===== src/rtl/mem_1r1w_masked_bist_if.sv =====
// R0/W0 port bundle of a lowered 1R1W masked memory.
// The BIST drives it as master; the memory wrapper sits on the slave side.
`timescale 1ns/1ps
interface mem_1r1w_masked_bist_if #(
    parameter int ADDR_W    = 6,
    parameter int WIDTH     = 64,
    parameter int MASK_GRAN = 8
);
    logic [ADDR_W-1:0]          W0_addr;
    logic                       W0_en;
    logic [WIDTH-1:0]           W0_data;
    logic [WIDTH/MASK_GRAN-1:0] W0_mask;
    logic [ADDR_W-1:0]          R0_addr;
    logic                       R0_en;
    logic [WIDTH-1:0]           R0_data;

    modport master (
        output W0_addr, W0_en, W0_data, W0_mask, R0_addr, R0_en,
        input  R0_data
    );

    modport slave (
        input  W0_addr, W0_en, W0_data, W0_mask, R0_addr, R0_en,
        output R0_data
    );
endinterface


===== src/rtl/mem_1r1w_masked_bist.sv =====
// BIST initiator for a 1R1W masked memory: full pattern write/read, then masked overwrite/read.
// Optional MEM_BIST_ERR_COUNT_EN adds a saturating err_count and runs to completion on mismatch.
`timescale 1ns/1ps
module mem_1r1w_masked_bist #(
    parameter int DEPTH     = 48,
    parameter int WIDTH     = 64,
    parameter int MASK_GRAN = 8,
    parameter int ADDR_W    = 6
) (
    input  logic              clock,
    input  logic              reset_n,
    input  logic              start,
    output logic              busy,
    output logic              done,
    output logic              fail,
    output logic [ADDR_W-1:0] fail_addr,
    output logic              fail_phase,
`ifdef MEM_BIST_ERR_COUNT_EN
    output logic [7:0]        err_count,
`endif
    mem_1r1w_masked_bist_if.master mem
);
    localparam int LANES = WIDTH / MASK_GRAN;
    localparam logic [ADDR_W-1:0] LAST_ADDR = ADDR_W'(DEPTH - 1);

    typedef enum logic [2:0] {
        ST_IDLE   = 3'd0,
        ST_WRITE0 = 3'd1,
        ST_READ0  = 3'd2,
        ST_DRAIN0 = 3'd3,
        ST_WRITE1 = 3'd4,
        ST_READ1  = 3'd5,
        ST_DRAIN1 = 3'd6,
        ST_DONE   = 3'd7
    } state_t;

    // Lane k holds (address + 37*k), both taken modulo 2^MASK_GRAN.
    function automatic logic [WIDTH-1:0] pat_f(input logic [ADDR_W-1:0] a);
        logic [WIDTH-1:0]     v;
        logic [MASK_GRAN-1:0] base;
        v    = '0;
        base = MASK_GRAN'(a);
        for (int k = 0; k < LANES; k++) begin
            v[k*MASK_GRAN +: MASK_GRAN] = base + MASK_GRAN'(32'd37 * k);
        end
        return v;
    endfunction

    function automatic logic [LANES-1:0] alt_mask_f();
        logic [LANES-1:0] m;
        m = '0;
        for (int k = 0; k < LANES; k++) begin
            m[k] = ((k % 2) == 0) ? 1'b1 : 1'b0;
        end
        return m;
    endfunction

    function automatic logic [WIDTH-1:0] expand_f(input logic [LANES-1:0] m);
        logic [WIDTH-1:0] v;
        v = '0;
        for (int k = 0; k < LANES; k++) begin
            v[k*MASK_GRAN +: MASK_GRAN] = {MASK_GRAN{m[k]}};
        end
        return v;
    endfunction

    localparam logic [LANES-1:0] ALT_MASK = alt_mask_f();
    localparam logic [WIDTH-1:0] ALT_BITS = expand_f(ALT_MASK);

    state_t              state_r, state_nxt_s;
    logic [ADDR_W-1:0]   addr_r, addr_nxt_s;
    logic                last_s, start_acc_s, mismatch_s, abort_s;
    logic                wr_nxt_s, rd_nxt_s;
    logic [WIDTH-1:0]    wdata_nxt_s, exp_s;
    logic [LANES-1:0]    wmask_nxt_s;
    logic                w0_en_r, r0_en_r, busy_r, done_r;
    logic [ADDR_W-1:0]   w0_addr_r, r0_addr_r;
    logic [WIDTH-1:0]    w0_data_r;
    logic [LANES-1:0]    w0_mask_r;
    logic                cmp_vld_r, cmp_phase_r;
    logic [ADDR_W-1:0]   cmp_addr_r;
    logic [WIDTH-1:0]    cmp_exp_r;
    logic                fail_r, fail_phase_r;
    logic [ADDR_W-1:0]   fail_addr_r;

    assign last_s      = (addr_r == LAST_ADDR);
    assign start_acc_s = (state_r == ST_IDLE) && start;
    assign mismatch_s  = cmp_vld_r && (mem.R0_data != cmp_exp_r);
    // READ1 expects the inverted pattern only in lanes the masked overwrite touched.
    assign exp_s       = (state_r == ST_READ1) ? (pat_f(addr_r) ^ ALT_BITS) : pat_f(addr_r);
`ifdef MEM_BIST_ERR_COUNT_EN
    assign abort_s     = 1'b0;
`else
    assign abort_s     = mismatch_s;
`endif

    // Next-state and address-counter logic for the test sequence
    always_comb begin
        state_nxt_s = state_r;
        addr_nxt_s  = addr_r;
        if (abort_s) begin
            state_nxt_s = ST_DONE;
            addr_nxt_s  = '0;
        end else begin
            case (state_r)
                ST_IDLE: begin
                    state_nxt_s = start ? ST_WRITE0 : ST_IDLE;
                    addr_nxt_s  = '0;
                end
                ST_WRITE0, ST_READ0, ST_WRITE1, ST_READ1: begin
                    if (last_s) begin
                        state_nxt_s = state_t'(state_r + 3'd1);
                        addr_nxt_s  = '0;
                    end else begin
                        addr_nxt_s  = addr_r + ADDR_W'(1);
                    end
                end
                ST_DRAIN0: state_nxt_s = ST_WRITE1;
                ST_DRAIN1: state_nxt_s = ST_DONE;
                ST_DONE:   state_nxt_s = ST_IDLE;
                default: begin
                    state_nxt_s = ST_IDLE;
                    addr_nxt_s  = '0;
                end
            endcase
        end
    end

    // Memory-port values for the coming cycle, decoded from the next state
    always_comb begin
        wr_nxt_s    = (state_nxt_s == ST_WRITE0) || (state_nxt_s == ST_WRITE1);
        rd_nxt_s    = (state_nxt_s == ST_READ0) || (state_nxt_s == ST_READ1);
        wdata_nxt_s = '0;
        wmask_nxt_s = '0;
        case (state_nxt_s)
            ST_WRITE0: begin
                wdata_nxt_s = pat_f(addr_nxt_s);
                wmask_nxt_s = '1;
            end
            ST_WRITE1: begin
                wdata_nxt_s = ~pat_f(addr_nxt_s);
                wmask_nxt_s = ALT_MASK;
            end
            default: begin
                wdata_nxt_s = '0;
                wmask_nxt_s = '0;
            end
        endcase
    end

    // Sequencer state and address counter
    always_ff @(posedge clock or negedge reset_n) begin
        if (!reset_n) begin
            state_r <= ST_IDLE;
            addr_r  <= '0;
        end else begin
            state_r <= state_nxt_s;
            addr_r  <= addr_nxt_s;
        end
    end

    // Registered memory-port and status outputs
    always_ff @(posedge clock or negedge reset_n) begin
        if (!reset_n) begin
            w0_en_r   <= 1'b0;
            w0_addr_r <= '0;
            w0_data_r <= '0;
            w0_mask_r <= '0;
            r0_en_r   <= 1'b0;
            r0_addr_r <= '0;
            busy_r    <= 1'b0;
            done_r    <= 1'b0;
        end else begin
            w0_en_r   <= wr_nxt_s;
            w0_addr_r <= wr_nxt_s ? addr_nxt_s : '0;
            w0_data_r <= wdata_nxt_s;
            w0_mask_r <= wmask_nxt_s;
            r0_en_r   <= rd_nxt_s;
            r0_addr_r <= rd_nxt_s ? addr_nxt_s : '0;
            busy_r    <= (state_nxt_s != ST_IDLE) && (state_nxt_s != ST_DONE);
            done_r    <= (state_nxt_s == ST_DONE);
        end
    end

    // Tag each issued read so its data is checked one cycle later; a read issued while aborting is dropped
    always_ff @(posedge clock or negedge reset_n) begin
        if (!reset_n) begin
            cmp_vld_r   <= 1'b0;
            cmp_addr_r  <= '0;
            cmp_exp_r   <= '0;
            cmp_phase_r <= 1'b0;
        end else begin
            cmp_vld_r   <= r0_en_r && !abort_s;
            cmp_addr_r  <= r0_addr_r;
            cmp_exp_r   <= exp_s;
            cmp_phase_r <= (state_r == ST_READ1);
        end
    end

    // Sticky failure flag with first-failure address and phase
    always_ff @(posedge clock or negedge reset_n) begin
        if (!reset_n) begin
            fail_r       <= 1'b0;
            fail_addr_r  <= '0;
            fail_phase_r <= 1'b0;
        end else if (start_acc_s) begin
            fail_r       <= 1'b0;
            fail_addr_r  <= '0;
            fail_phase_r <= 1'b0;
        end else if (mismatch_s && !fail_r) begin
            fail_r       <= 1'b1;
            fail_addr_r  <= cmp_addr_r;
            fail_phase_r <= cmp_phase_r;
        end
    end

`ifdef MEM_BIST_ERR_COUNT_EN
    logic [7:0] err_cnt_r;

    // Saturating mismatch counter
    always_ff @(posedge clock or negedge reset_n) begin
        if (!reset_n) begin
            err_cnt_r <= 8'd0;
        end else if (start_acc_s) begin
            err_cnt_r <= 8'd0;
        end else if (mismatch_s && (err_cnt_r != 8'hFF)) begin
            err_cnt_r <= err_cnt_r + 8'd1;
        end
    end

    assign err_count = err_cnt_r;
`endif

    assign mem.W0_en   = w0_en_r;
    assign mem.W0_addr = w0_addr_r;
    assign mem.W0_data = w0_data_r;
    assign mem.W0_mask = w0_mask_r;
    assign mem.R0_en   = r0_en_r;
    assign mem.R0_addr = r0_addr_r;
    assign busy        = busy_r;
    assign done        = done_r;
    assign fail        = fail_r;
    assign fail_addr   = fail_addr_r;
    assign fail_phase  = fail_phase_r;
endmodule


===== src/flat_wrapper.sv =====
// flat-port wrapper written by rule: the top's interface ports become plain ports
module mem_1r1w_masked_bist_flat 
#(
    parameter int DEPTH     = 48,
    parameter int WIDTH     = 64,
    parameter int MASK_GRAN = 8,
    parameter int ADDR_W    = 6
)
  (clock, reset_n, start, busy, done, fail, fail_addr, fail_phase, mem_W0_addr, mem_W0_en, mem_W0_data, mem_W0_mask, mem_R0_addr, mem_R0_en, mem_R0_data);
  mem_1r1w_masked_bist_if #(.ADDR_W(ADDR_W), .WIDTH(WIDTH), .MASK_GRAN(MASK_GRAN)) mem_i ();
  input  logic clock;
  input  logic reset_n;
  input  logic start;
  output logic busy;
  output logic done;
  output logic fail;
  output logic [ADDR_W-1:0] fail_addr;
  output logic fail_phase;
  output wire logic [$bits(mem_i.W0_addr)-1:0] mem_W0_addr;
  output wire logic [$bits(mem_i.W0_en)-1:0] mem_W0_en;
  output wire logic [$bits(mem_i.W0_data)-1:0] mem_W0_data;
  output wire logic [$bits(mem_i.W0_mask)-1:0] mem_W0_mask;
  output wire logic [$bits(mem_i.R0_addr)-1:0] mem_R0_addr;
  output wire logic [$bits(mem_i.R0_en)-1:0] mem_R0_en;
  input wire logic [$bits(mem_i.R0_data)-1:0] mem_R0_data;
  assign mem_W0_addr = mem_i.W0_addr;
  assign mem_W0_en = mem_i.W0_en;
  assign mem_W0_data = mem_i.W0_data;
  assign mem_W0_mask = mem_i.W0_mask;
  assign mem_R0_addr = mem_i.R0_addr;
  assign mem_R0_en = mem_i.R0_en;
  assign mem_i.R0_data = mem_R0_data;
  mem_1r1w_masked_bist #(.DEPTH(DEPTH), .WIDTH(WIDTH), .MASK_GRAN(MASK_GRAN), .ADDR_W(ADDR_W)) u_core (.clock(clock), .reset_n(reset_n), .start(start), .busy(busy), .done(done), .fail(fail), .fail_addr(fail_addr), .fail_phase(fail_phase), .mem(mem_i));
endmodule

===== config.mk =====
export PLATFORM = ihp-sg13g2
export DESIGN_NAME = mem_1r1w_masked_bist_flat
export DESIGN_NICKNAME = d
export VERILOG_FILES = /design/src/rtl/mem_1r1w_masked_bist_if.sv /design/src/rtl/mem_1r1w_masked_bist.sv /design/src/flat_wrapper.sv
export SDC_FILE = /design/constraint.sdc
export NUM_CORES = 1
export LEC_CHECK = 0
export ABC_AREA = 1
export BUFFER_PORTS_ARGS = -buffer_cell sg13g2_buf_2
export CAP_MARGIN = 20
export CORE_UTILIZATION = 50
export CTS_BUF_LIST = sg13g2_buf_2 sg13g2_buf_4 sg13g2_buf_8
export DETAILED_ROUTE_END_ITERATION = 10
export PLACE_DENSITY_LB_ADDON = 0.3
export SYNTH_ARGS = -nofsm -noshare
export SYNTH_HDL_FRONTEND = slang
export SYNTH_SLANG_ARGS = --single-unit

===== constraint.sdc =====
create_clock -name clock -period 1.5 [get_ports clock]
set_clock_uncertainty 0.2 [all_clocks]
set_input_delay 0.075 -clock clock [delete_from_list [all_inputs] [get_ports clock]]
set_output_delay 0.075 -clock clock [all_outputs]
set_load 0.02 [all_outputs]

==> flow_summary.json, run 1 <==
{
  "swShare": 0.2948,
  "vias_per_cell": 5.152,
  "max_stage_delay_ns": 0.20,
  "ys_ff_latch": 139,
  "synth_largest_area_cell": "dfrbpq_1",
  "metal3_usage": 0.1467,
  "powerDensity_nw_per_um2": 1018,
  "grt_max_degree": 17,
  "path_clk_slew_ns": 0.03,
  "cts_tree": "built",
  "n_fill_cell": 1142,
  "startpoint_type": "flip-flop",
  "cts_root_buf": "buf_8",
  "hold_class": "reg -> reg",
  "drv_fanout": 1,
  "cts_num_sinks": 139,
  "initial_utilization": 0.5083,
  "rsz0062_at_grt": "true",
  "synth_ff_type": "dfrbpq_1",
  "power_switching_mw": 5.061,
  "cap_violations": 0,
  "vias": 5915,
  "crit_chain": "inv_1 > nand2_1 > o21ai_1 > nor2_1 > nand2_1 > nor2_2 > nand2_2 > nor2_2 > nand2_2 > nand2_2 > buf_8 > buf_2 > nand2_2 > nand2_2 > nor2_2 > inv_1 > nand2_1 > nand2_1 > nand2_1 > o21ai_1",
  "overflow": 0,
  "nWellTaps": 0,
  "peakVddDrop_mv": 60.23,
  "num_rows": 41,
  "synth_nets": 843,
  "critPathBufInv": 4,
  "relSlewSlack": 0.8841,
  "post_drt_wl_per_cell_microns": 23.04,
  "combinationalPowerShare": 0.381,
  "crit_required_ns": 1.46,
  "die-area_sq_um": 36870,
  "place.gp.congestion": 0.5413,
  "slew_violations": 0,
  "dieWidth_microns": 192.0,
  "critical_path_class": "reg -> reg",
  "violations": "fanout limit, setup timing",
  "antenna_found_initial": 0,
  "cts_buffers": 49,
  "endpoint_kind": "flip-flop",
  "synthesis.area_sq_um": 12330,
  "drc": 0,
  "first_pass_iters": 4,
  "setup_tns_ns": -18.73,
  "busiest_layer": "Metal2",
  "clock_latency_ns": 0.30,
  "htreeDepth": 5,
  "path_delay_family": "simple AND/OR/NAND/NOR gates",
  "grt_pass1_wl_mm": 40.02,
  "register_area_sq_um": 6824,
  "io_pins": 163,
  "io_buffers": 162,
  "use_metal4": 0,
  "final.period_utilization": 1.224,
  "core-area_sq_um": 24250,
  "drt-total-wl_mm": 26.45,
  "cpMaxStageDelayCell": "dfrbpq_1",
  "synth_area_leaders": "dfrbpq_1, nand2_1, o21ai_1",
  "tightestPinTransition_ns": 0.2905,
  "p_int_mw": 12.11,
  "dp_hpwl_mm": 19.87,
  "grt_pass1_vias": 6051,
  "ctsLongestPathBuffers": 3,
  "fp.dieH_microns": 192.0,
  "drive_above_1_share": 0.3720,
  "clkPwrFrac": 0.210,
  "fmax_ghz": 0.5448,
  "ys_top_cells_by_count": "nand2_1, dfrbpq_1, inv_1, nor2_1, o21ai_1",
  "finalWorstSetupSlack_ns": -0.3357,
  "timing.hold.ws_ns": 0.003873,
  "synth_cells": 776,
  "crit_fanout": 8,
  "yosysMostFrequentCell": "nand2_1",
  "finalSetupViolCount": 75,
  "synth.distinct_cells": 28,
  "ys_warn_count": 1,
  "power.leakage_nw": 595.4,
  "yosysSeqAreaShare": 0.5524,
  "grt_usage": 0.09525,
  "postSynthAreaPerCell_sq_um": 15.89,
  "drt_iter0_markers": 302,
  "use_metal2": 0.2445,
  "diodes": 0,
  "hold_viol": 0,
  "netlist.area_leader.share": 0.5524,
  "fin_crit_ns": 1.836,
  "nets": 1205,
  "seqPwrFrac": 0.409,
  "arrival_ns": 1.80,
  "multiInputGateArea_sq_um": 4732,
  "outcome": "finished with violations",
  "syn2layout_area_growth_pct": 36.80,
  "drtAntennaViolNets": 0
}
cells by family (layout without fill, tap and decap cells):
group,Yosys count,in the layout,share of synthesized area
AOI/OAI and AO/OA,79,79,0.06004
xor gates and xnor gates,60,60,0.07065
buffers and inverters,142,514,0.08670
DFF,139,139,0.5524
muxes,1,1,0.001472
other,1,1,0.0005888
and+or+nand+nor,354,354,0.2281
area by class of cell:
type                       instances  area share
clock inverter                    11    0.003551
multi-input combinational        494      0.2806
sequential                       139      0.4047
clock buffer                      50     0.06908
inverter                          98     0.03744
timing repair buffer             355      0.2042
tie                                1   0.0004304
what timing repair did:
action / CTS / global route
hold buffers: 2 / 0
pin swaps: 37 / 21
endpoints found under the hold margin: 4 / 0
gates resized for setup: 87 / 29
setup endpoints to repair: 79 / 82
setup buffers: 27 / 6
cells in the final DEF (no fill, tap or decap), drive strengths merged, types with 5 or more instances in the layout:
master	count
o21ai	62
nand3	19
nor2	87
nand2b	17
buf	403
a21oi	11
xor2	27
inv	109
dfrbpq	139
nand2	224
a22oi	5
xnor2	33
flip-flops by register name, indices dropped and copies added, names as in the netlist:
| name | flops |
|---|---|
| u_core.cmp_exp_r | 50 |
| u_core.state_r | 3 |
| u_core.done | 1 |
| u_core.cmp_vld_r | 1 |
| u_core.mem.W0_data | 49 |
| u_core.mem.W0_addr | 6 |
| u_core.addr_r | 6 |
| u_core.mem.R0_en | 1 |
| u_core.mem.W0_en | 1 |
| u_core.fail | 1 |
| u_core.busy | 1 |
| u_core.mem.R0_addr | 6 |
| u_core.fail_addr | 6 |
| u_core.fail_phase | 1 |
| u_core.cmp_addr_r | 6 |
power groups by stage:
stage	clock (mW)	combinational, mW	sequential, mW
after floorplan	0	3.14	7.28
after global placement	0	5.42	7.05
after detailed placement	0	5.50	7.06
after CTS	3.64	6.25	7.04
after global routing	3.82	7.15	7.11
final	3.60	6.54	7.03
layer usage:
metal,vias to the layer above,wire [microns]
Metal4,4,768
Metal3,139,10860
Metal5,-,45
Metal2,2572,14770
Metal1,3200,-
path summary, 6_finish.rpt:
kind	startpoint	endpoint	slack, ns	cells past startpoint
hold / removal	u_core.mem.R0_addr[1]	u_core.cmp_addr_r[1]	0.004	0
setup / recovery	u_core.cmp_exp_r[28]	u_core.mem.W0_data[52]	-0.34	20
min in group asynchronous	reset_n	u_core.mem.W0_data[14]	0.33	3
hold reg to reg	u_core.mem.R0_addr[1]	u_core.cmp_addr_r[1]	0.004	0
max in group asynchronous	reset_n	u_core.cmp_exp_r[41]	0.36	4
setup reg to reg	u_core.cmp_exp_r[28]	u_core.mem.W0_data[52]	-0.34	20
metrics by stage:
stage | cell area, sq um | utilization | setup slack (ns) | std cells | power, mW
after floorplan | 12470 | - | -0.1104 | 776 | 10.42
after global placement | 14910 | 0.6148 | -0.3495 | 1065 | 12.47
after detailed placement | 14910 | 0.6148 | -0.3403 | 1065 | 12.56
after CTS | 16680 | 0.6878 | -0.2815 | 1142 | 16.92
after global routing | 16860 | 0.6953 | -0.5020 | 1148 | 18.07
final | 16860 | 0.6953 | -0.3357 | 1148 | 17.17
Note: power is estimated with default switching activity, not from simulation.
==> run 2, diff against run 1 <==
- CORE_UTILIZATION: 50 -> 51
==> run 2 against run 1 <==
  * The run still ends with fanout limit, setup timing unresolved
  * Core utilization increased by 3.3 points
  * Sequential power about the same
  * Final area increased by 1.2%
  * Non-clock buffer count increased by 12
  * Sequential share of layout area decreased by 0.53 points
  * Via count increased by 2.0%
  * Global-route usage increased by 0.093 points
  * Count of clock-buffer cells in the layout decreased by 1
  * Fmax decreased by 1.7%
  * Power increased by 1.6%
  * Largest power group unchanged
==> flow_summary.json, run 2 (same netlist as run 1, synthesis figures left out) <==
{
  "cpMaxStageDelayCell": "dfrbpq_2",
  "path_clk_slew_ns": 0.02,
  "drt-total-wl_mm": 26.77,
  "place.gp.congestion": 0.5330,
  "powerDensity_nw_per_um2": 1022,
  "crit_required_ns": 1.47,
  "crit_top_cell": "nand2_2",
  "peakVddDrop_mv": 14.69,
  "cts_buffers": 49,
  "dpl_cell_area_sq_um": 14920,
  "drv_fanout": 1,
  "crit_path_start": "u_core.cmp_exp_r[48]",
  "initial_utilization": 0.5259,
  "grt_max_degree": 17,
  "drc": 0,
  "finalSetupViolCount": 79,
  "core-area_sq_um": 23440,
  "metal4WireLength_microns": 578,
  "endpoint_kind": "flip-flop",
  "diodes": 0,
  "setup_tns_ns": -19.98,
  "top_register": "u_core.cmp_exp_r",
  "arrival_ns": 1.84,
  "first_pass_iters": 4,
  "nets": 1217,
  "largest_reg_flops": 50,
  "path_delay_family": "simple AND/OR/NAND/NOR gates",
  "vias": 6032,
  "grt_pass1_wl_mm": 39.71,
  "design_area_sq_um": 17070,
  "cts_tree": "built",
  "htreeDepth": 5,
  "r2r_start": "u_core.cmp_exp_r[48]",
  "final_util": 0.7280,
  "drtAntennaViolNets": 0,
  "finalWorstSetupSlack_ns": -0.3682,
  "crit_chain": "inv_4 > nand2_1 > nand2_1 > nor2_2 > nand2_2 > nor2_2 > nand2_1 > nor2_2 > nand2_2 > nand2_2 > buf_2 > nand2b_2 > buf_2 > nand2_2 > nand2_2 > o21ai_1 > a21oi_1",
  "crit_fanout": 8,
  "syn2layout_area_growth_pct": 38.45,
  "rsz0062_at_grt": "true",
  "cts_root_buf": "buf_8",
  "overflow": 0,
  "die-area_sq_um": 36280,
  "tightestPinTransition_ns": 0.2568,
  "io_buffers": 162,
  "hold_class": "reg -> reg",
  "wl_metal2_mm": 15.37,
  "drt_iter0_markers": 267,
  "final_cell_mix": "buf_2, nand2_1, buf_1",
  "fmax_ghz": 0.5353,
  "fin_crit_ns": 1.868,
  "cts_num_sinks": 139,
  "drive_above_1_share": 0.3615,
  "max_stage_delay_ns": 0.22,
  "num_rows": 40,
  "slew_violations": 0,
  "wl_metal3_mm": 10.83,
  "cap_violations": 0,
  "grt_usage": 0.09618,
  "outcome": "finished with violations",
  "dieWidth_microns": 190.5,
  "final_common_cell": "buf_2",
  "ctsLongestPathBuffers": 3,
  "power.leakage_nw": 542.7,
  "violations": "fanout limit, setup timing",
  "fp.dieH_microns": 190.5,
  "io_pins": 163,
  "critPathBufInv": 3,
  "critical_path_class": "reg -> reg",
  "clock_latency_ns": 0.30,
  "fin_cells": 1159,
  "grt_pass1_vias": 5960,
  "post_drt_wl_per_cell_microns": 23.10,
  "final.period_utilization": 1.245,
  "antenna_found_initial": 0,
  "vias_per_cell": 5.204,
  "nWellTaps": 0,
  "dp_hpwl_mm": 20.40,
  "power.total_mw": 17.44,
  "relSlewSlack": 0.8976,
  "hold_viol": 0,
  "n_fill_cell": 1041,
  "place_inst": 1072,
  "startpoint_type": "flip-flop",
  "hold_path_startpoint": "u_core.mem.R0_addr[0]"
}
-- run 2: cell count changes in the layout (fill, tap and decap cells not counted), moves of 5 or more --
cell	change
dfrbpq_2	-5
dfrbpq_1	+5
buf_8	+6
buf_1	+11
buf_4	-5
-- run 2: power by group --
part | total [mW] | internal (mW) | switching [mW]
clock | 3.58 | 2.41 | 1.17
sequential | 7.02 | 6.69 | 0.329
combinational | 6.84 | 3.17 | 3.67
total | 17.4 | 12.3 | 5.17
-- run 2: through the flow --
| step | hold WS [ns] | worst slack [ns] |
|---|---|---|
| final | 0.004473 | -0.3682 |
| after global routing | 0.01426 | -0.4851 |
| after CTS | 0.006021 | -0.3096 |
| after detailed placement | -0.002084 | -0.3788 |
| after global placement | -0.004266 | -0.3168 |
| after floorplan | -0.02799 | -0.1104 |
-- run 2: worst paths after layout --
| path | end | slack, ns | cells after the start |
|---|---|---|---|
| max | u_core.mem.W0_data[21] | -0.37 | 17 |
| min | u_core.cmp_addr_r[0] | 0.004 | 0 |
| max reg2reg | u_core.mem.W0_data[21] | -0.37 | 17 |
| min reg2reg | u_core.cmp_addr_r[0] | 0.004 | 0 |
| max in group asynchronous | u_core.cmp_exp_r[20] | 0.38 | 4 |
| min in group asynchronous | u_core.mem.W0_data[26] | 0.30 | 3 |
-- run 2: routing by layer --
| metal | part of all wire | global-route usage | vias to the layer above |
|---|---|---|---|
| Metal3 | 0.40 | 0.1418 | 101 |
| Metal2 | 0.57 | 0.2555 | 2713 |
| Metal5 | 0 | 0 | - |
| Metal1 | - | - | 3218 |
| Metal4 | 0.022 | 0 | 0 |
-- run 2: what timing repair did --
action / CTS / global route
hold buffers: 1 / 0
endpoints found under the setup margin: 79 / 82
hold endpoints to repair: 7 / 0
pin swaps: 7 / 35
setup buffers: 13 / 19
resized for setup: 33 / 99
-- run 2: area by class of cell --
class,instances,area [sq um],share of cell area
multi-input cells,494,4723,0.2767
clock buffers,49,1156,0.06772
inverters,98,647.7,0.03795
clock inverters,11,59.88,0.003508
flip-flops and latches,139,6815,0.3993
tie cells,1,7.258,0.0004253
repair buffers,367,3658,0.2143
==> run 3, diff against run 2 <==
- PLACE_DENSITY: unset -> 0.81
- PLACE_DENSITY_LB_ADDON: 0.3 -> unset
==> run 3 against run 2 <==
  * Critical path depth fell by 3
  * Wire length rose by 10%
  * The flow still finishes with violations (fanout limit, setup timing)
  * Highest routed layer unchanged
  * First-iteration DRC count rose by 50%
  * Combinational power rose by 0.7%
==> flow_summary.json, run 3 (same netlist as run 1, synthesis figures left out) <==
{
  "cap_violations": 0,
  "crit_cells": 14,
  "drtAntennaViolNets": 0,
  "startpoint_type": "flip-flop",
  "p_int_mw": 12.11,
  "drc": 0,
  "seqPwrFrac": 0.401,
  "hold_path_startpoint": "u_core.mem.R0_addr[5]",
  "path_clk_slew_ns": 0.02,
  "cts_root_buf": "buf_8",
  "slew_violations": 0,
  "first_pass_iters": 5,
  "drt_iter0_markers": 401,
  "hold_end": "u_core.cmp_addr_r[5]",
  "final_common_cell": "buf_2",
  "largest_reg_flops": 50,
  "htreeDepth": 5,
  "grt_pass1_wl_mm": 41.74,
  "power.total_mw": 17.59,
  "power.leakage_nw": 553.0,
  "overflow": 0,
  "arrival_ns": 1.97,
  "cts_buffers": 49,
  "outcome": "finished with violations",
  "die-area_sq_um": 36280,
  "grt_pass1_vias": 6056,
  "peakVddDrop_mv": 23.43,
  "endpoint_kind": "flip-flop",
  "rsz0062_at_grt": "true",
  "relSlewSlack": 0.8879,
  "io_buffers": 162,
  "powerDensity_nw_per_um2": 1020,
  "hold_class": "reg -> reg",
  "swShare": 0.3115,
  "antenna_found_initial": 0,
  "setup_tns_ns": -24.51,
  "drive_above_1_share": 0.4182,
  "final_cell_mix": "buf_2, buf_1, nand2_1",
  "rrSetupSlack_ns": -0.50,
  "crit_fanout": 6,
  "r2r_start": "u_core.state_r[1]",
  "violations": "fanout limit, setup timing",
  "core-area_sq_um": 23440,
  "critPathBufInv": 4,
  "wl_metal2_mm": 17.14,
  "nWellTaps": 0,
  "finalSetupViolCount": 79,
  "tightestPinTransition_ns": 0.2811,
  "path_delay_family": "simple AND/OR/NAND/NOR gates",
  "initial_utilization": 0.5259,
  "cts_tree": "built",
  "top_register": "u_core.cmp_exp_r",
  "drv_fanout": 1,
  "final.period_utilization": 1.331,
  "num_rows": 40,
  "cts_num_sinks": 139,
  "post_drt_wl_per_cell_microns": 25.61,
  "dp_hpwl_mm": 20.03,
  "place.gp.congestion": 0.5248,
  "crit_chain": "inv_2 > nor2_2 > nand2_2 > nand2_1 > inv_1 > buf_1 > nor2_1 > a21oi_2 > o21ai_1 > nand3_1 > nand2_2 > nand2_2 > buf_1 > o21ai_1",
  "vias_per_cell": 5.500,
  "reg2regPathDepth": 14,
  "critical_path_class": "reg -> reg",
  "nets": 1213,
  "max_stage_delay_ns": 0.27,
  "fmax_ghz": 0.5009,
  "fp.dieH_microns": 190.5,
  "syn2layout_area_growth_pct": 39.90,
  "cpMaxStageDelayCell": "o21ai_1",
  "crit_required_ns": 1.47,
  "dieWidth_microns": 190.5,
  "r2r-end": "u_core.mem.W0_data[30]",
  "crit_top_cell": "nand2_2",
  "clock_latency_ns": 0.31,
  "clkPwrFrac": 0.207,
  "n_fill_cell": 955,
  "ctsLongestPathBuffers": 3,
  "io_pins": 163,
  "power_switching_mw": 5.481,
  "vias": 6352,
  "drt-total-wl_mm": 29.57,
  "fin_crit_ns": 1.997,
  "grt_max_degree": 17,
  "metal4WireLength_mm": 1.346,
  "wl_metal3_mm": 11.08,
  "grt_usage": 0.1009,
  "diodes": 0,
  "combinationalPowerShare": 0.392,
  "hold_viol": 0,
  "whs_path_depth": 0,
  "finalWorstSetupSlack_ns": -0.4965
}
run 3: cell types whose count changed in the layout (fill, tap and decap cells not counted), moves of 10 or more:
| cell | previous run | this run |
|---|---|---|
| dfrbpq_1 | 136 | 125 |
| nand2_2 | 74 | 98 |
| buf_1 | 144 | 130 |
| nor2_1 | 46 | 36 |
| dfrbpq_2 | 3 | 14 |
| nand2_1 | 150 | 126 |
| nor2_2 | 41 | 51 |
run 3: repair_timing:
item,4_1_cts,5_1_grt
pin swaps,36,58
setup endpoints to repair,79,82
endpoints found under the hold margin,9,0
hold buffers,1,0
setup buffers,37,28
resized for setup,105,89
run 3: routing by layer:
layer	GRT usage	up-vias	share of wire
Metal5	0	-	0
Metal4	0.009585	0	0.046
Metal3	0.1382	210	0.37
Metal2	0.2719	2922	0.58
Metal1	-	3220	-
run 3: worst max path at each step:
| stage | start | slack, ns | to |
|---|---|---|---|
| final | u_core.state_r[1] | -0.50 | u_core.mem.W0_data[30] |
| after global routing | u_core.state_r[0] | -0.63 | u_core.mem.W0_data[30] |
| after CTS | u_core.cmp_exp_r[33] | -0.36 | u_core.mem.W0_data[38] |
| after detailed placement | u_core.cmp_exp_r[58] | -0.41 | u_core.mem.W0_data[59] |
| after global placement | u_core.cmp_exp_r[13] | -0.38 | u_core.mem.W0_data[59] |
| after floorplan | u_core.cmp_exp_r[48] | -0.11 | u_core.mem.W0_data[46] |
run 3: power by group through the flow:
stage	logic, mW	registers, mW	clock network, mW
final	6.89	7.06	3.65
after global placement	5.29	7.03	0
after CTS	6.09	7.03	3.63
after global routing	7.41	7.13	3.83
after detailed placement	5.36	7.05	0
after floorplan	3.14	7.28	0
run 3: metrics by stage:
| stage | utilization | worst slack, ns | hold slack (ns) | cell area, sq um | cells |
|---|---|---|---|---|---|
| 3_5_place_dp | 0.6317 | -0.4073 | -0.002542 | 14810 | 1057 |
| 4_1_cts | 0.7146 | -0.3616 | 0.002627 | 16750 | 1142 |
| 5_1_grt | 0.7357 | -0.6337 | 0.008531 | 17250 | 1155 |
| 6_report | 0.7357 | -0.4965 | 0.002637 | 17250 | 1155 |
| 2_1_floorplan | - | -0.1104 | -0.02799 | 12470 | 776 |
| 3_3_place_gp | 0.6317 | -0.3778 | -0.003433 | 14810 | 1057 |
run 3: area by class of cell:
| type | instances | area (sq um) | area share |
|---|---|---|---|
| Inverter | 98 | 647.7 | 0.03756 |
| Tie cell | 1 | 7.258 | 0.0004208 |
| Clock buffer | 49 | 1156 | 0.06702 |
| Sequential cell | 139 | 6835 | 0.3963 |
| Multi-Input combinational cell | 494 | 4863 | 0.2820 |
| Clock inverter | 11 | 59.88 | 0.003472 |
| Timing Repair Buffer | 363 | 3678 | 0.2133 |
